This run uses the IHP SG13G2 PDK with a modified .lib file. The gates' delay, capacitance and power values were changed, so the results differ from those of the original IHP SG13G2. The other PDK files (.lef, .gds, wire RC) are unchanged.

File: config.mk
export PLATFORM = ihp-sg13g2
export DESIGN_NAME = mc_bus_driver
export DESIGN_NICKNAME = d
export VERILOG_FILES = /design/src/rtl/mc_bus_driver.sv
export SDC_FILE = /design/constraint.sdc
export NUM_CORES = 1
export LEC_CHECK = 0
export BUFFER_PORTS_ARGS = -buffer_cell sg13g2_buf_2
export CAP_MARGIN = 20
export CORE_UTILIZATION = 43
export CTS_CLUSTER_SIZE = 6
export DETAILED_ROUTE_END_ITERATION = 10
export LIB_FILES = /design/modified/sg13g2_stdcell_typ_1p20V_25C.lib
export PLACE_DENSITY = 0.76
export SLEW_MARGIN = 40
export SYNTH_ARGS = -nofsm -noshare
export SYNTH_HDL_FRONTEND = slang
export SYNTH_SLANG_ARGS = --single-unit
File: constraint.sdc
create_clock -name clk -period 1.45 [get_ports clk]
set_input_delay 0.145 -clock clk [delete_from_list [all_inputs] [get_ports clk]]
set_output_delay 0.145 -clock clk [all_outputs]
set_load 0.01 [all_outputs]
File: src/rtl/mc_bus_driver.sv
// mc_bus_driver: buffer-side bus driver for the PE-array multicaster.
// Gathers ifmap/fltr/psum operands, fires the casters, returns the result.
//
// Ports:
//   clk, rst              clock, synchronous active-high reset
//   ifmap_in_*            ifmap operand stream (valid/ready/data, DATA_WIDTH)
//   fltr_in_*             filter operand stream (valid/ready/data, DATA_WIDTH)
//   psum_in_*             partial-sum stream (valid/ready/data, 2*DATA_WIDTH)
//   *_data_M2B            held operands toward the multicaster
//   psum_data_B2M         result coming back from the multicaster
//   CASTER_EN             enable pulse: bit0 ifmap, bit1 fltr, bit2 psum
//   CASTER_READY/VALID    multicaster aggregated ready / result valid
//   res_*                 result stream toward the buffer
//   err_timeout           sticky flag, set when a WAIT is abandoned
//   txn_cnt               completed-transaction counter (wraps)
module mc_bus_driver #(
  parameter int DATA_WIDTH = 16,
  parameter int NUM_COL    = 4,
  parameter int TIMEOUT    = 256
) (
  input  logic                      clk,
  input  logic                      rst,

  input  logic                      ifmap_in_valid,
  output logic                      ifmap_in_ready,
  input  logic [DATA_WIDTH-1:0]     ifmap_in_data,

  input  logic                      fltr_in_valid,
  output logic                      fltr_in_ready,
  input  logic [DATA_WIDTH-1:0]     fltr_in_data,

  input  logic                      psum_in_valid,
  output logic                      psum_in_ready,
  input  logic [2*DATA_WIDTH-1:0]   psum_in_data,

  output logic [DATA_WIDTH-1:0]     ifmap_data_M2B,
  output logic [DATA_WIDTH-1:0]     fltr_data_M2B,
  output logic [2*DATA_WIDTH-1:0]   psum_data_M2B,
  input  logic [2*DATA_WIDTH-1:0]   psum_data_B2M,

  output logic [2:0]                CASTER_EN,
  input  logic                      CASTER_READY,
  input  logic                      CASTER_VALID,

  output logic                      res_valid,
  input  logic                      res_ready,
  output logic [2*DATA_WIDTH-1:0]   res_data,

  output logic                      err_timeout,
  output logic [15:0]               txn_cnt
);

  localparam int PW = 2 * DATA_WIDTH;
  localparam int CW = (TIMEOUT > 2) ? $clog2(TIMEOUT) : 1;
  localparam logic [CW-1:0] TO_LAST = CW'(TIMEOUT - 1);

  // NUM_COL only sizes the casters downstream; reject nonsense early.
  if (NUM_COL < 1) begin : g_bad_cols
    $error("mc_bus_driver: NUM_COL must be >= 1");
  end

  typedef enum logic [1:0] {
    FILL,
    ISSUE,
    WAIT,
    DRAIN
  } state_t;

  state_t st_q;
  state_t st_d;

  logic                  full_if;
  logic                  full_fl;
  logic                  full_ps;
  logic [DATA_WIDTH-1:0] if_q;
  logic [DATA_WIDTH-1:0] fl_q;
  logic [PW-1:0]         ps_q;
  logic [PW-1:0]         res_q;
  logic [CW-1:0]         to_q;
  logic                  err_q;
  logic [15:0]           txn_q;

  logic in_fill;
  logic in_wait;
  logic in_drain;
  logic all_full;
  logic hs_if;
  logic hs_fl;
  logic hs_ps;
  logic to_hit;
  logic res_hs;

  assign in_fill  = (st_q == FILL);
  assign in_wait  = (st_q == WAIT);
  assign in_drain = (st_q == DRAIN);

  assign ifmap_in_ready = in_fill & ~full_if;
  assign fltr_in_ready  = in_fill & ~full_fl;
  assign psum_in_ready  = in_fill & ~full_ps;

  assign hs_if = ifmap_in_valid & ifmap_in_ready;
  assign hs_fl = fltr_in_valid & fltr_in_ready;
  assign hs_ps = psum_in_valid & psum_in_ready;

  assign all_full = full_if & full_fl & full_ps;
  assign to_hit   = in_wait & (to_q == TO_LAST);
  assign res_hs   = in_drain & res_ready;

  // Holding registers only change in FILL, so the M2B
  // operands are stable across ISSUE and WAIT.
  assign ifmap_data_M2B = if_q;
  assign fltr_data_M2B  = fl_q;
  assign psum_data_M2B  = ps_q;

  assign res_data    = res_q;
  assign err_timeout = err_q;
  assign txn_cnt     = txn_q;

  always_ff @(posedge clk) begin
    if (rst) begin
      st_q <= FILL;
    end else begin
      st_q <= st_d;
    end
  end

  always_comb begin
    st_d      = st_q;
    CASTER_EN = 3'b000;
    res_valid = 1'b0;
    unique case (st_q)
      FILL: begin
        if (all_full) begin
          st_d = ISSUE;
        end
      end
      ISSUE: begin
        if (CASTER_READY) begin
          CASTER_EN = 3'b111;
          st_d      = WAIT;
        end
      end
      WAIT: begin
        if (CASTER_VALID || to_hit) begin
          st_d = DRAIN;
        end
      end
      DRAIN: begin
        res_valid = 1'b1;
        if (res_ready) begin
          st_d = FILL;
        end
      end
      default: begin
        st_d = FILL;
      end
    endcase
  end

  // Operand channels fill independently; flags clear on result handshake.
  always_ff @(posedge clk) begin
    if (rst) begin
      full_if <= 1'b0;
      full_fl <= 1'b0;
      full_ps <= 1'b0;
      if_q    <= '0;
      fl_q    <= '0;
      ps_q    <= '0;
    end else if (res_hs) begin
      full_if <= 1'b0;
      full_fl <= 1'b0;
      full_ps <= 1'b0;
    end else begin
      if (hs_if) begin
        if_q    <= ifmap_in_data;
        full_if <= 1'b1;
      end
      if (hs_fl) begin
        fl_q    <= fltr_in_data;
        full_fl <= 1'b1;
      end
      if (hs_ps) begin
        ps_q    <= psum_in_data;
        full_ps <= 1'b1;
      end
    end
  end

  // Result capture. A valid landing on the last WAIT
  // cycle beats the timeout: data kept, no error.
  always_ff @(posedge clk) begin
    if (rst) begin
      res_q <= '0;
      err_q <= 1'b0;
      to_q  <= '0;
    end else if (in_wait) begin
      to_q <= to_q + CW'(1);
      if (CASTER_VALID) begin
        res_q <= psum_data_B2M;
      end else if (to_hit) begin
        res_q <= '0;
        err_q <= 1'b1;
      end
    end else if (res_hs) begin
      to_q <= '0;
    end
  end

  always_ff @(posedge clk) begin
    if (rst) begin
      txn_q <= 16'h0000;
    end else if (res_hs) begin
      txn_q <= txn_q + 16'd1;
    end
  end

endmodule

File: ihp-sg13g2_excerpts/config.mk
# Excerpt of ihp-sg13g2/config.mk
# A value set with ?= is a default, which the design's own settings replace.
export DONT_USE_CELLS += \
sg13g2_lgcp_1 \
sg13g2_sighold \
sg13g2_slgcp_1 \
sg13g2_dfrbp_2
export CORE_MARGIN ?= 17.5
export PLACE_DENSITY ?= 0.65
export MIN_ROUTING_LAYER    ?= Metal2
export MAX_ROUTING_LAYER    ?= Metal5
File: ihp-sg13g2_excerpts/tech.lef
# Excerpt of ihp-sg13g2/lef/sg13g2_tech.lef
LAYER Metal1
  TYPE ROUTING ;
  DIRECTION HORIZONTAL ;
  PITCH 0.42 ;
  WIDTH 0.16 ;
END Metal1
LAYER Metal2
  TYPE ROUTING ;
  DIRECTION VERTICAL ;
  PITCH 0.48 ;
  WIDTH 0.20 ;
END Metal2
LAYER Metal3
  TYPE ROUTING ;
  DIRECTION HORIZONTAL ;
  PITCH 0.42 ;
  WIDTH 0.20 ;
END Metal3
LAYER Metal4
  TYPE ROUTING ;
  DIRECTION VERTICAL ;
  PITCH 0.48 ;
  WIDTH 0.20 ;
END Metal4
LAYER Metal5
  TYPE ROUTING ;
  DIRECTION HORIZONTAL ;
  PITCH 0.42 ;
  WIDTH 0.20 ;
END Metal5
# Excerpt of ihp-sg13g2/lef/sg13g2_stdcell.lef
SITE CoreSite
  CLASS CORE ;
  SIZE 0.48 BY 3.78 ;
END CoreSite
File: ihp-sg13g2_excerpts/setRC.tcl
# Excerpt of ihp-sg13g2/setRC.tcl
# Resistance in kohm and capacitance in pF, per um of wire. Final timing uses extracted values instead.
set_layer_rc -layer Metal2 -resistance 2.53519E-03 -capacitance 1.69121E-04
set_layer_rc -layer Metal3 -resistance 1.54329E-03 -capacitance 1.82832E-04
set_layer_rc -layer Metal4 -resistance 6.31424E-04 -capacitance 1.66454E-04
set_layer_rc -layer Metal5 -resistance 6.84051E-04 -capacitance 8.57431E-05
set_wire_rc -signal -resistance 2.07259E-03 -capacitance 1.73072E-04
set_wire_rc -clock -resistance 2.48603E-03 -capacitance 1.44812E-04
File: ihp-sg13g2_excerpts/modified/cells.lib
/* modified .lib: these are not the original PDK's values */
/* An excerpt, not the whole library; the values are the modified ones that the flow read. It holds,
   for a selection of cell families, the type with the most instances after synthesis of the first
   run. It also covers part of the worst setup path after synthesis of the first run. Delay tables
   are given for some arcs of that path, cut to the rows and columns near its slews and loads. Of an
   arc's conditions, only those that set its delay on the path are kept. The other tables are
   samples, cut to their first index points. Everything else is left out. */
/* /design/modified/sg13g2_stdcell_typ_1p20V_25C.lib (modified) */
library (sg13g2_stdcell_typ_1p20V_25C) {
  delay_model : table_lookup;
  capacitive_load_unit (1,pf);
  leakage_power_unit : "1pW";
  time_unit : "1ns";
  voltage_unit : "1V";
  input_threshold_pct_fall : 50;
  input_threshold_pct_rise : 50;
  nom_voltage : 1.2;
  output_threshold_pct_fall : 50;
  output_threshold_pct_rise : 50;
  slew_lower_threshold_pct_fall : 20;
  slew_lower_threshold_pct_rise : 20;
  slew_upper_threshold_pct_fall : 80;
  slew_upper_threshold_pct_rise : 80;
  power_lut_template (POWER_7x7ds1) {
    variable_1 : input_transition_time;
    variable_2 : total_output_net_capacitance;
  }
  lu_table_template (TIMING_DELAY_7x7ds1) {
    variable_1 : input_net_transition;
    variable_2 : total_output_net_capacitance;
  }
  power_lut_template (passive_POWER_7x1ds1) {
    variable_1 : input_transition_time;
  }
  cell (sg13g2_a21oi_1) {
    area : 9.072;
    cell_leakage_power : 84.713;
    pin (Y) {
      direction : "output";
      function : "!((A1*A2)+B1)";
      timing () {
        related_pin : "A1";
        timing_sense : negative_unate;
        timing_type : combinational;
        cell_rise (TIMING_DELAY_7x7ds1) {
          index_1 ("0.0186, 0.0966, 0.174");
          index_2 ("0.001, 0.0234");
          values ( \
            "0.0342444, 0.130453", \
            "0.0530329, 0.154148", \
            "0.0633177, 0.17407" \
          );
        }
      }
      internal_power () {
        related_pin : "B1";
        rise_power (POWER_7x7ds1) {
          index_1 ("0.0186, 0.0966, 0.174");
          index_2 ("0.001, 0.0234");
          values ( \
            "0.00317488, 0.00380834", \
            "0.00309073, 0.00345601", \
            "0.00330875, 0.00334764" \
          );
        }
      }
    }
    pin (A1) {
      direction : "input";
      capacitance : 0.00415921;
    }
    pin (A2) {
      direction : "input";
      capacitance : 0.0042083;
    }
    pin (B1) {
      direction : "input";
      capacitance : 0.00397204;
    }
  }
  cell (sg13g2_and2_1) {
    area : 9.072;
    cell_leakage_power : 96.327;
    pin (X) {
      direction : "output";
      function : "(A*B)";
      timing () {
        related_pin : "A";
        timing_sense : positive_unate;
        timing_type : combinational;
        cell_rise (TIMING_DELAY_7x7ds1) {
          index_1 ("0.0186, 0.0966");
          index_2 ("0.001, 0.0234, 0.039");
          values ( \
            "0.0583418, 0.118872, 0.157331", \
            "0.0866687, 0.148056, 0.186447" \
          );
        }
      }
    }
    pin (A) {
      direction : "input";
      capacitance : 0.00322905;
    }
    pin (B) {
      direction : "input";
      capacitance : 0.00322087;
    }
  }
  cell (sg13g2_buf_1) {
    area : 7.2576;
    cell_leakage_power : 57.3648;
    pin (X) {
      direction : "output";
      function : "A";
      timing () {
        related_pin : "A";
        timing_sense : positive_unate;
        timing_type : combinational;
        cell_rise (TIMING_DELAY_7x7ds1) {
          index_1 ("0.0186, 0.0966");
          index_2 ("0.001, 0.0234, 0.039");
          values ( \
            "0.0357846, 0.0830268, 0.114402", \
            "0.0597415, 0.107444, 0.13887" \
          );
        }
      }
    }
    pin (A) {
      direction : "input";
      capacitance : 0.00235393;
    }
  }
  cell (sg13g2_dfrbpq_1) {
    area : 48.9888;
    cell_leakage_power : 362.466;
    pin (Q) {
      direction : "output";
      function : "IQ";
      timing () {
        related_pin : "CLK";
        timing_sense : non_unate;
        timing_type : rising_edge;
        cell_rise (TIMING_DELAY_7x7ds1) {
          index_1 ("0.0186, 0.0966");
          index_2 ("0.001, 0.0234");
          values ( \
            "0.143807, 0.203832", \
            "0.178372, 0.238926" \
          );
        }
      }
    }
    pin (CLK) {
      direction : "input";
      capacitance : 0.00310204;
      internal_power () {
        rise_power (passive_POWER_7x1ds1) {
          index_1 ("0.0186, 0.0966");
          values ( \
            "0.0104945, 0.0101275" \
          );
        }
      }
    }
    pin (D) {
      direction : "input";
      capacitance : 0.00158997;
    }
    pin (RESET_B) {
      direction : "input";
      capacitance : 0.00569706;
    }
    ff (IQ,IQN) {
      clear : "RESET_B'";
      clocked_on : "CLK";
      next_state : "D";
    }
  }
  cell (sg13g2_inv_1) {
    area : 5.4432;
    cell_leakage_power : 31.5016;
    pin (Y) {
      direction : "output";
      function : "!(A)";
      timing () {
        related_pin : "A";
        timing_sense : negative_unate;
        timing_type : combinational;
        cell_rise (TIMING_DELAY_7x7ds1) {
          index_1 ("0.0186, 0.0966, 0.174");
          index_2 ("0.001, 0.0234");
          values ( \
            "0.0168631, 0.0696155", \
            "0.0326634, 0.104451", \
            "0.0405566, 0.132045" \
          );
        }
      }
    }
    pin (A) {
      direction : "input";
      capacitance : 0.00387106;
    }
  }
  cell (sg13g2_mux2_1) {
    area : 18.144;
    cell_leakage_power : 123.169;
    pin (X) {
      direction : "output";
      function : "(!S*A0)+(S*A1)";
      timing () {
        related_pin : "S";
        timing_sense : negative_unate;
        timing_type : combinational;
        when : "(A0 * !A1)";
        cell_rise (TIMING_DELAY_7x7ds1) {
          index_1 ("0.0186, 0.0966, 0.174");
          index_2 ("0.001, 0.0234");
          values ( \
            "0.0878271, 0.140451", \
            "0.113136, 0.165839", \
            "0.128875, 0.181559" \
          );
        }
      }
    }
    pin (A0) {
      direction : "input";
      capacitance : 0.00258591;
    }
    pin (A1) {
      direction : "input";
      capacitance : 0.00268269;
    }
    pin (S) {
      direction : "input";
      capacitance : 0.00469679;
    }
  }
  cell (sg13g2_nand2_1) {
    area : 7.2576;
    cell_leakage_power : 37.373;
    pin (Y) {
      direction : "output";
      function : "!(A*B)";
      internal_power () {
        related_pin : "B";
        rise_power (POWER_7x7ds1) {
          index_1 ("0.0186, 0.0966");
          index_2 ("0.001, 0.0234");
          values ( \
            "0.00209078, 0.00224892", \
            "0.00192727, 0.00210301" \
          );
        }
      }
    }
    pin (A) {
      direction : "input";
      capacitance : 0.00363627;
    }
    pin (B) {
      direction : "input";
      capacitance : 0.00375243;
    }
  }
  cell (sg13g2_nand3_1) {
    area : 9.072;
    pin (Y) {
      direction : "output";
      function : "!(A*B*C)";
      timing () {
        related_pin : "C";
        timing_sense : negative_unate;
        timing_type : combinational;
        cell_fall (TIMING_DELAY_7x7ds1) {
          index_1 ("0.0966, 0.174, 0.3294, 0.6408");
          index_2 ("0.001, 0.0234");
          values ( \
            "0.0944979, 0.25509", \
            "0.113873, 0.285209", \
            "0.140504, 0.336789", \
            "0.175251, 0.422222" \
          );
        }
      }
    }
    pin (A) {
      direction : "input";
      capacitance : 0.00362851;
    }
    pin (B) {
      direction : "input";
      capacitance : 0.00379196;
    }
    pin (C) {
      direction : "input";
      capacitance : 0.00375375;
    }
  }
  cell (sg13g2_nand4_1) {
    area : 10.8864;
    pin (Y) {
      direction : "output";
      function : "!(A*B*C*D)";
      timing () {
        related_pin : "B";
        timing_sense : negative_unate;
        timing_type : combinational;
        cell_fall (TIMING_DELAY_7x7ds1) {
          index_1 ("0.0186, 0.0966");
          index_2 ("0.001, 0.0234");
          values ( \
            "0.0811944, 0.284086", \
            "0.110699, 0.320596" \
          );
        }
      }
    }
    pin (A) {
      direction : "input";
      capacitance : 0.0036175;
    }
    pin (B) {
      direction : "input";
      capacitance : 0.00379303;
    }
    pin (C) {
      direction : "input";
      capacitance : 0.00381663;
    }
    pin (D) {
      direction : "input";
      capacitance : 0.00377917;
    }
  }
  cell (sg13g2_nor2_1) {
    area : 7.2576;
    cell_leakage_power : 50.5833;
    pin (Y) {
      direction : "output";
      function : "!(A+B)";
    }
    pin (A) {
      direction : "input";
      capacitance : 0.0040137;
    }
    pin (B) {
      direction : "input";
      capacitance : 0.00385316;
    }
  }
  cell (sg13g2_nor4_2) {
    area : 21.7728;
    pin (Y) {
      direction : "output";
      function : "!(A+B+C+D)";
      timing () {
        related_pin : "A";
        timing_sense : negative_unate;
        timing_type : combinational;
        cell_rise (TIMING_DELAY_7x7ds1) {
          index_1 ("0.0966, 0.174, 0.3294, 0.6408");
          index_2 ("0.001, 0.0468");
          values ( \
            "0.159892, 0.48218", \
            "0.179377, 0.505035", \
            "0.205846, 0.54519", \
            "0.236616, 0.612672" \
          );
        }
      }
    }
    pin (A) {
      direction : "input";
      capacitance : 0.00760172;
    }
    pin (B) {
      direction : "input";
      capacitance : 0.00754665;
    }
    pin (C) {
      direction : "input";
      capacitance : 0.00748712;
    }
    pin (D) {
      direction : "input";
      capacitance : 0.00730484;
    }
  }
  cell (sg13g2_o21ai_1) {
    area : 9.072;
    cell_leakage_power : 83.5824;
    pin (Y) {
      direction : "output";
      function : "!((A1+A2)*B1)";
      timing () {
        related_pin : "A1";
        timing_sense : negative_unate;
        timing_type : combinational;
        cell_rise (TIMING_DELAY_7x7ds1) {
          index_1 ("0.0186, 0.0966, 0.174");
          index_2 ("0.001, 0.0234");
          values ( \
            "0.0728572, 0.243753", \
            "0.10393, 0.279075", \
            "0.124134, 0.309304" \
          );
        }
      }
    }
    pin (A1) {
      direction : "input";
      capacitance : 0.00401214;
    }
    pin (A2) {
      direction : "input";
      capacitance : 0.00397531;
    }
    pin (B1) {
      direction : "input";
      capacitance : 0.00381946;
    }
  }
  cell (sg13g2_tiehi) {
    area : 7.2576;
    cell_leakage_power : 29.6137;
    pin (L_HI) {
      direction : "output";
      function : "1";
    }
  }
  cell (sg13g2_xnor2_1) {
    area : 14.5152;
    cell_leakage_power : 79.8545;
    pin (Y) {
      direction : "output";
      function : "!(A^B)";
      timing () {
        related_pin : "A";
        timing_sense : non_unate;
        timing_type : combinational;
        cell_rise (TIMING_DELAY_7x7ds1) {
          index_1 ("0.0186, 0.0966");
          index_2 ("0.001, 0.0234");
          values ( \
            "0.0495005, 0.169638", \
            "0.0745634, 0.198911" \
          );
        }
      }
    }
    pin (A) {
      direction : "input";
      capacitance : 0.00635262;
    }
    pin (B) {
      direction : "input";
      capacitance : 0.00574979;
    }
  }
}
# results with the modified .lib
* Cells and area after synthesis of the first run, for the excerpt's cell types
** Instances and area
- nand2_1 :: number 207, area 1502.3 um^2
- dfrbpq_1 :: number 126, area 6172.6 um^2
- a21oi_1 :: number 107, area 970.7 um^2
- buf_1 :: number 31, area 225.0 um^2
- nor2_1 :: number 29, area 210.5 um^2
- xnor2_1 :: number 13, area 188.7 um^2
- inv_1 :: number 12, area 65.3 um^2
- nand4_1 :: number 7, area 76.2 um^2
- and2_1 :: number 7, area 63.5 um^2
- mux2_1 :: number 6, area 108.9 um^2
- nand3_1 :: number 4, area 36.3 um^2
- nor4_2 :: number 3, area 65.3 um^2
- o21ai_1 :: number 1, area 9.1 um^2
- tiehi :: number 1, area 7.3 um^2
- types not in the excerpt (13) :: number 46, area 482.6 um^2
- total :: number 600, area 10184.2 um^2

* Cell delays on the worst setup path before layout of the first run
Ideal clock, no wire load.
** Launch
- Kind :: register -> register
- Launch clock arrival :: 0.0000 ns
** Arcs
- dfrbpq_1 :: timing arc CLK to Q, transitions rise to rise, input transition 0.0000 ns, fanout 3, load capacitance 0.0205 pF, arc delay 0.1877 ns, output arrival 0.1877 ns
- nand4_1 :: timing arc B to Y, transitions rise to fall, input transition 0.0846 ns, fanout 4, load capacitance 0.0183 pF, arc delay 0.2678 ns, output arrival 0.4555 ns
- nor4_2 :: timing arc A to Y, transitions fall to rise, input transition 0.2658 ns, fanout 3, load capacitance 0.0136 pF, arc delay 0.2867 ns, output arrival 0.7422 ns
- nand3_1 :: timing arc C to Y, transitions rise to fall, input transition 0.2192 ns, fanout 1, load capacitance 0.0046 pF, arc delay 0.1507 ns, output arrival 0.8929 ns
- mux2_1 :: timing arc S to X, transitions fall to rise, input transition 0.0907 ns, fanout 1, load capacitance 0.0016 pF, arc delay 0.1126 ns, output arrival 1.0055 ns
** At the end point
- Arrival time :: 1.0055 ns
- Required time :: 1.3431 ns
- Setup slack :: 0.3376 ns

# results with the modified .lib
==> flow_metrics.tcl, run 1 <==
set metrics [dict create \
    fp.dieW_um 188.9 \
    avgSynthCellArea_um2 16.97 \
    path_cells "buf_1 -> nor3_1 -> buf_1 -> and2_1 -> buf_1 -> nand2_1 -> a21oi_1" \
    required_ps 1580 \
    synthCells 600 \
    synth.distinct_cells 27 \
    area_growth_pct 49.44 \
    rows 40 \
    num_vias 5222 \
    final_core_util_pct 65.53 \
    first_pass_iters 4 \
    diodes 0 \
    cts_inserted_buffers 49 \
    end_kind "register" \
    synth_seq_cells 126 \
    vias_per_cell 5.012 \
    drv_cap 0 \
    yosysWarnings 1 \
    postRouteAntennaNets 0 \
    worstSetupStartpointType "register" \
    dp_hpwl_um 18080 \
    synthFlopType "dfrbpq_1" \
    ys_seq_area_share_pct 60.61 \
    coreArea_mm2 0.02322 \
    yosysTopAreaCell "dfrbpq_1" \
    grt_pass1_vias 5381 \
    die_area_mm2 0.03568 \
    worstSkewPairLatency_ps 270 \
    p_leak_nw 324.7 \
    antenna_found_initial 0 \
    gr-total-overflow 0 \
    path_clk_slew_ps 20 \
    cp.arrival_ps 1380 \
    portBuffers 223 \
    drt_wl_total_um 23910 \
    cts_tree "built" \
    layout-drive-gt1-share_pct 27.16 \
    netlist.area_leader.share_pct 60.61 \
    whs_ps 27.45 \
    power_density_mw_per_mm2 670.4 \
    slowest_stage "nor3_1" \
    hold_violations 0 \
    tap_cells 0 \
    setup_viol_count_final 0 \
    nNetsFinal 1146 \
    grt_pass1_wl_um 35600 \
    crit_buf_inv 3 \
    fin_tns_setup_ps 0 \
    drv_fanout 1 \
    start_util_pct 43.85 \
    fin_crit_ps 1245 \
    period_share_pct 85.84 \
    drt-initial-drc-count 368 \
    ys_top_cells_by_area "dfrbpq_1 (61%), nand2_1 (15%), a21oi_1 (9.5%)" \
    drc 0 \
    crit_top_cell "buf_1" \
    h-tree-depth 5 \
    wl_per_cell_um 22.95 \
    fin_worst_skew_ps 23.63 \
    max_clock_freq_mhz 803.4 \
    tightest_slew_ps 310.0 \
    critPathTopFamily "simple AND/OR/NAND/NOR gates" \
    max_slew_margin_pct 87.64 \
    clock-sinks 126 \
    place.gp.congestion 0.5764 \
    rsz0062_at_grt "false" \
    worst_ir_drop_vdd_mv 9.030 \
    grt_start_max_net_pins 17 \
    critPathKind "reg -> reg" \
    slowest_delay_ps 210 \
    worst-path-max-fanout 8 \
    yosysMostFrequentCell "nand2_1" \
    clk_path_buf_depth 3 \
    hold_path.class "in -> reg" \
    finalMaxSlewViolations 0 \
    synthTopCellsByCount "nand2_1 (207), dfrbpq_1 (126), a21oi_1 (107), buf_1 (31), nor2_1 (29)" \
    ios 224 \
    track_usage_pct 8.629 \
    violations "fanout limit" \
    outcome "complete, but fails checks" \
    syn_area_mm2 0.01018 \
    root_buffer "buf_8" \
    postCtsSetupRepairBufs 0 \
    die_h_um 188.9 \
]
[per-stage QoR]
step	setup slack (ps)	power, W	cells	area, µm²
floorplan	337.6	0.005049	725	11090
global placement	209.5	0.005337	958	13160
detailed placement	173.3	0.005348	958	13160
CTS	162.9	0.01018	1009	14680
global route	64.50	0.01050	1042	15220
finish	205.3	0.01020	1042	15220
[path summary, 6_finish.rpt]
kind | from | endpoint | slack [ps] | cells after the start
worst max register to register | st_q[0] | psum_data_M2B[26] | 210 | 7
worst min register to register | err_timeout | err_timeout | 270 | 2
worst min-delay path | psum_data_B2M[19] | res_data[19] | 30 | 3
worst max-delay path | st_q[0] | psum_data_M2B[26] | 210 | 7
[cells in the final DEF (no fill, tap or decap)]
cell           count
a21o_1             1
a21oi_1          107
a221oi_1           2
a22oi_1            2
and2_1             7
and4_1             3
buf_1             52
buf_16            16
buf_2            227
buf_4              1
buf_8             33
dfrbpq_1         126
dlygate4sd3_1     33
inv_1             12
mux2_1             6
nand2_1          207
nand2_2            2
nand2b_1           6
nand3_1            4
nand4_1            7
nor2_1            29
nor2b_1            3
nor2b_2            1
nor3_1             9
nor4_1             2
nor4_2             3
o21ai_1            1
tiehi            126
xnor2_1           13
xor2_1             1
[tightest hold or removal path: cells and delay by family]
kind / cells / cell delay, ps
simple gates: 1 / 40
buf+inv: 1 / 40
compound gates: 1 / 40
[layer usage]
layer	GRT usage (%)	up-vias	wire [µm]	share of wire [%]
Metal3	13.35	82	10230	43
Metal1	-	2817	-	-
Metal2	22.07	2323	13210	55
Metal5	0	-	0	0
Metal4	0.06245	0	482	2.0
[cells by family after synthesis]
kind of cell / count (synthesis) / synth area share [%]
AO/OA/AOI/OAI: 113 / 10.24
XOR/XNOR: 14 / 1.995
buffers and inverters: 57 / 4.240
flip-flops: 126 / 60.61
multiplexers: 6 / 1.069
other: 1 / 0.07126
AND/OR/NAND/NOR: 283 / 21.77
[where the power goes]
| part | switching (W) | total, W | internal, W |
|---|---|---|---|
| Clock | 0.00137 | 0.00481 | 0.00345 |
| Combinational | 0.000365 | 0.000669 | 0.000304 |
| Sequential | 0.0000566 | 0.00472 | 0.00466 |
| Total | 0.00179 | 0.0102 | 0.00841 |
[cell type report]
type	count	area [µm²]
repair buffers	311	2972
flip-flops and latches	126	6173
fillers	1154	8005
multi-input cells	416	3573
inverters	12	65.32
tie cells	126	914.5
clock buffers	51	1522
[what timing repair did]
| action | CTS | global route |
|---|---|---|
| hold endpoints to repair | 0 | 33 |
| hold buffers | 0 | 33 |
| gates resized for setup | 0 | 0 |
[flip-flops by register name, summed over array words and instances (netlist names), 2 cells and up]
register and count:
txn_cnt 16, ifmap_data_M2B 16, psum_data_M2B 32, st_q 2, fltr_data_M2B 16, res_data 32, to_q 8
Power figures use the tool's default switching activity.
==> inputs of run 2 (changes only) <==
CTS_BUF_LIST = sg13g2_buf_8 sg13g2_buf_16   (was unset)
# results with the modified .lib
==> flow_metrics.tcl, run 2 (same netlist as run 1, synthesis figures left out) <==
set metrics [dict create \
    outcome "complete, but fails checks" \
    violations "fanout limit" \
    tightest_slew_ps 309.8 \
    num_vias 5234 \
    rows 40 \
    cts_tree "built" \
    die_h_um 188.9 \
    dp_hpwl_um 18080 \
    place.gp.congestion 0.5764 \
    drv_fanout 1 \
    postCtsSetupRepairBufs 0 \
    first_pass_iters 4 \
    reg2reg_depth 7 \
    path_clk_slew_ps 20 \
    grt_pass1_wl_um 35600 \
    final_core_util_pct 65.50 \
    drt-initial-drc-count 397 \
    area_growth_pct 49.37 \
    layout_commonest_cell "buf_2" \
    max_slew_margin_pct 87.64 \
    finalMaxSlewViolations 0 \
    postRouteAntennaNets 0 \
    fin_crit_ps 1251 \
    drv_cap 0 \
    vias_per_cell 5.023 \
    drt_wl_total_um 23910 \
    ctsResizeCount 0 \
    h-tree-depth 5 \
    cp.arrival_ps 1390 \
    hold_violations 0 \
    wl_per_cell_um 22.95 \
    grt_start_max_net_pins 17 \
    worstSetupStartpointType "register" \
    root_buffer "buf_8" \
    reg2reg_from "st_q[0]" \
    period_share_pct 86.30 \
    fin_worst_skew_ps 23.66 \
    wl_metal4_um 433 \
    worst_ir_drop_vdd_mv 9.030 \
    clk_path_buf_depth 3 \
    track_usage_pct 8.626 \
    cts_hold_buf 0 \
    start_util_pct 43.85 \
    coreArea_mm2 0.02322 \
    diodes 0 \
    nNetsFinal 1146 \
    ios 224 \
    worstSkewPairLatency_ps 270 \
    fp.dieW_um 188.9 \
    drc 0 \
    wl_metal3_um 10250 \
    end_kind "register" \
    setup_viol_count_final 0 \
    layout-drive-gt1-share_pct 26.97 \
    min_to "res_data[19]" \
    hold_path.class "in -> reg" \
    fin_tns_setup_ps 0 \
    grt_pass1_vias 5382 \
    required_ps 1590 \
    rrSetupSlack_ps 200 \
    p_leak_nw 324.8 \
    tap_cells 0 \
    holdCritStartpoint "psum_data_B2M[19]" \
    antenna_found_initial 0 \
    max_clock_freq_mhz 799.2 \
    worst-path-max-fanout 8 \
    metal2_length_um 13230 \
    cts_inserted_buffers 49 \
    power_density_mw_per_mm2 669.4 \
    reg2reg_to "psum_data_M2B[4]" \
    fill_cells 1155 \
    clock-sinks 126 \
    gr-total-overflow 0 \
    die_area_mm2 0.03568 \
    min_delay_path_depth 3 \
    portBuffers 223 \
    critPathKind "reg -> reg" \
    rsz0062_at_grt "false" \
    final_cell_mix "buf_2 (225), nand2_1 (207), dfrbpq_1 (126), tiehi (126), a21oi_1 (107)" \
]
## run 2: cell count changes in the layout (fill, tap and decap cells not counted), sizes merged
cell	previous run	this run
inv	12	14
buf	329	327
## run 2: power breakdown
| group | switching (W) | internal (W) | total (W) |
|---|---|---|---|
| clock | 0.00137 | 0.00343 | 0.00479 |
| combinational | 0.000366 | 0.000304 | 0.000670 |
| sequential | 0.0000566 | 0.00466 | 0.00472 |
## run 2: per-stage QoR
stage               instance area [µm²]  power [W]  setup WS [ps]  std cells  hold WS, ps
finish                            15210    0.01018          198.7       1042        27.65
global route                      15210    0.01048          64.50       1042       0.5141
CTS                               14670    0.01016          162.9       1009        15.66
detailed placement                13160   0.005348          173.3        958        268.1
global placement                  13160   0.005337          209.5        958        265.9
floorplan                         11090   0.005049          337.6        725        241.1
## run 2: layout make-up
cell class / instances / area (µm²) / area share (%)
multi-input combinational: 416 / 3573 / 23.49
timing repair buffer: 311 / 2972 / 19.54
sequential: 126 / 6173 / 40.58
clock inverter: 2 / 10.89 / 0.07157
inverter: 12 / 65.32 / 0.4294
clock buffer: 49 / 1504 / 9.888
tie: 126 / 914.5 / 6.011
## run 2: worst max-delay path by stage
stage	from	endpoint	slack [ps]	cells past startpoint
after global placement	st_q[0]	psum_data_M2B[15]	210	7
after detailed placement	st_q[0]	psum_data_M2B[2]	170	7
after CTS	st_q[0]	psum_data_M2B[9]	160	7
final	st_q[0]	psum_data_M2B[4]	200	7
after global routing	st_q[0]	psum_data_M2B[26]	60	7
after floorplan	txn_cnt[0]	txn_cnt[15]	340	4
## run 2: worst max-delay path: stages, from the launching register on
cell      delay (ps)
dfrbpq_1         200
buf_1            120
nor3_1           210
buf_1            110
nand2_1          210
buf_1            160
nand2_1           80
a21oi_1           50
## run 2: layer usage
metal | up-vias | global-route usage, % | share of wire, %
Metal5 | - | 0 | 0
Metal1 | 2818 | - | -
Metal3 | 84 | 13.34 | 43
Metal2 | 2332 | 22.07 | 55
Metal4 | 0 | 0.06245 | 1.8
==> inputs of run 3 (changes only) <==
CORE_MARGIN = 20   (was unset)
PLACE_DENSITY = 0.74   (was 0.76)
clock period = 1.1 ns   (was 1.45 ns; I/O delays follow)
# results with the modified .lib
==> flow_metrics.tcl, run 3 (same netlist as run 1, synthesis figures left out) <==
set metrics [dict create \
    ios 224 \
    track_usage_pct 9.497 \
    root_buffer "buf_8" \
    start_util_pct 43.85 \
    hold_path.class "in -> reg" \
    finalMaxSlewViolations 0 \
    nNetsFinal 1218 \
    power_frac_seq_pct 45.8 \
    area_growth_pct 59.95 \
    outcome "complete, but fails checks" \
    pwr-share-clk_pct 46.5 \
    min_delay_path_depth 3 \
    grt_pass1_wl_um 40080 \
    power.switching_w 0.002397 \
    metal2_usage_pct 25.36 \
    busiest_layer "Metal2" \
    crit_cells 7 \
    drv_fanout 1 \
    worstSetupStartpointType "register" \
    fin_crit_ps 1050 \
    crit_buf_inv 3 \
    period_share_pct 95.48 \
    clk_path_buf_depth 3 \
    max_slew_margin_pct 91.03 \
    fp.dieW_um 193.9 \
    die_h_um 193.9 \
    rsz0062_at_grt "true" \
    drt_wl_total_um 26540 \
    tightest_slew_ps 224.9 \
    critPathTopFamily "simple AND/OR/NAND/NOR gates" \
    critPathKind "reg -> reg" \
    grt_start_max_net_pins 17 \
    dp_cells 983 \
    final_cell_mix "buf_2 (246), nand2_1 (206), tiehi (126)" \
    setup_viol_count_final 0 \
    layout_commonest_cell "buf_2" \
    drv_cap 0 \
    drt-initial-drc-count 260 \
    drc 0 \
    hold_violations 0 \
    p_int_w 0.01119 \
    postRouteAntennaNets 0 \
    die_area_mm2 0.03760 \
    power.share.switching_pct 17.64 \
    diodes 0 \
    portBuffers 223 \
    wl_per_cell_um 23.80 \
    clock-sinks 126 \
    place.gp.congestion 0.5676 \
    num_vias 5495 \
    max_clock_freq_mhz 952.1 \
    p_leak_nw 308.3 \
    worst_ir_drop_vdd_mv 14.26 \
    worstSkewPairLatency_ps 250 \
    path_cells "buf_2 -> nand2b_1 -> nor3_2 -> a21o_1 -> buf_8 -> buf_1 -> a21oi_1" \
    first_pass_iters 4 \
    tap_cells 0 \
    fin_worst_skew_ps 4.189 \
    worst-path-max-fanout 8 \
    layoutNonFillerInstCount 1115 \
    grt_pass1_vias 5785 \
    slowest_delay_ps 180 \
    cp.arrival_ps 1190 \
    gr-total-overflow 0 \
    path_clk_slew_ps 20 \
    violations "fanout limit" \
    required_ps 1240 \
    layout-drive-gt1-share_pct 28.16 \
    h-tree-depth 5 \
    coreArea_mm2 0.02322 \
    globalRoutemetal4Util_pct 0.1681 \
    antenna_found_initial 0 \
    power_density_mw_per_mm2 834.0 \
    end_kind "register" \
    dp_hpwl_um 18930 \
    slowest_stage "dfrbpq_1" \
    gr-usage-metal3_pct 13.78 \
    fin_tns_setup_ps 0 \
    rows 40 \
    vias_per_cell 4.928 \
    combPwrFrac_pct 7.7 \
    postCtsSetupRepairBufs 0 \
    reg2reg_depth 7 \
    fill_cells 1043 \
    cts_tree "built" \
    cts_inserted_buffers 49 \
]
[run 3: changes by cell type in the layout (fill, tap and decap cells not counted), moves of 3 or more]
cell and delta:
buf_2 +21, nor3_2 +3, nor3_1 -3, dlygate4sd3_1 +47
[run 3: cell type report]
| class | count | area (µm²) | share of cell area (%) |
|---|---|---|---|
| clock inverters | 3 | 16.33 | 0.1002 |
| multi-input cells | 416 | 3614 | 22.19 |
| repair buffers | 383 | 3999 | 24.55 |
| tie cells | 126 | 914.5 | 5.614 |
| clock buffers | 49 | 1504 | 9.234 |
| inverters | 12 | 65.32 | 0.4010 |
| flip-flops and latches | 126 | 6176 | 37.91 |
[run 3: per-stage QoR]
| step | utilization (%) | hold slack, ps | power (W) | worst slack [ps] | area, µm² |
|---|---|---|---|---|---|
| CTS | 69.91 | 0.5816 | 0.01361 | 6.695 | 16240 |
| detailed placement | 57.74 | 258.7 | 0.007079 | 15.43 | 13410 |
| global placement | 57.74 | 255.4 | 0.007063 | 29.24 | 13410 |
| global route | 70.14 | 0.4621 | 0.01399 | -37.33 | 16290 |
| finish | 70.14 | 13.28 | 0.01359 | 49.74 | 16290 |
| floorplan | - | 206.1 | 0.006656 | 9.063 | 11090 |
[run 3: layer usage]
layer / wire length (µm) / share of wire [%] / vias to the layer above
Metal5: 0 / 0 / -
Metal3: 10830 / 41 / 95
Metal2: 15140 / 57 / 2443
Metal4: 567 / 2.1 / 0
Metal1: - / - / 2957
[run 3: repair_timing]
action,CTS,global route
setup endpoints to repair,0,77
hold buffers,80,0
hold endpoints to repair,80,0
gates resized for setup,0,13
[run 3: power groups by stage]
stage               Clock, W  Sequential, W  Combinational (W)
finish               0.00632        0.00622            0.00104
global route         0.00662        0.00624            0.00113
CTS                  0.00638        0.00622            0.00101
detailed placement         0        0.00625           0.000826
global placement           0        0.00625           0.000817
floorplan                  0        0.00627           0.000384
[run 3: path summary, 6_finish.rpt]
check | start | to | slack [ps]
min reg2reg | err_timeout | err_timeout | 270
max | st_q[0] | res_data[17] | 50
max reg2reg | st_q[0] | res_data[17] | 50
min | fltr_in_data[6] | fltr_data_M2B[6] | 10
[run 3: worst register-to-register path, stage by stage, from the launching register on]
cell and delay, ps:
dfrbpq_1 180, buf_2 90, nand2b_1 160, nor3_2 150
a21o_1 160, buf_8 80, buf_1 90, a21oi_1 40
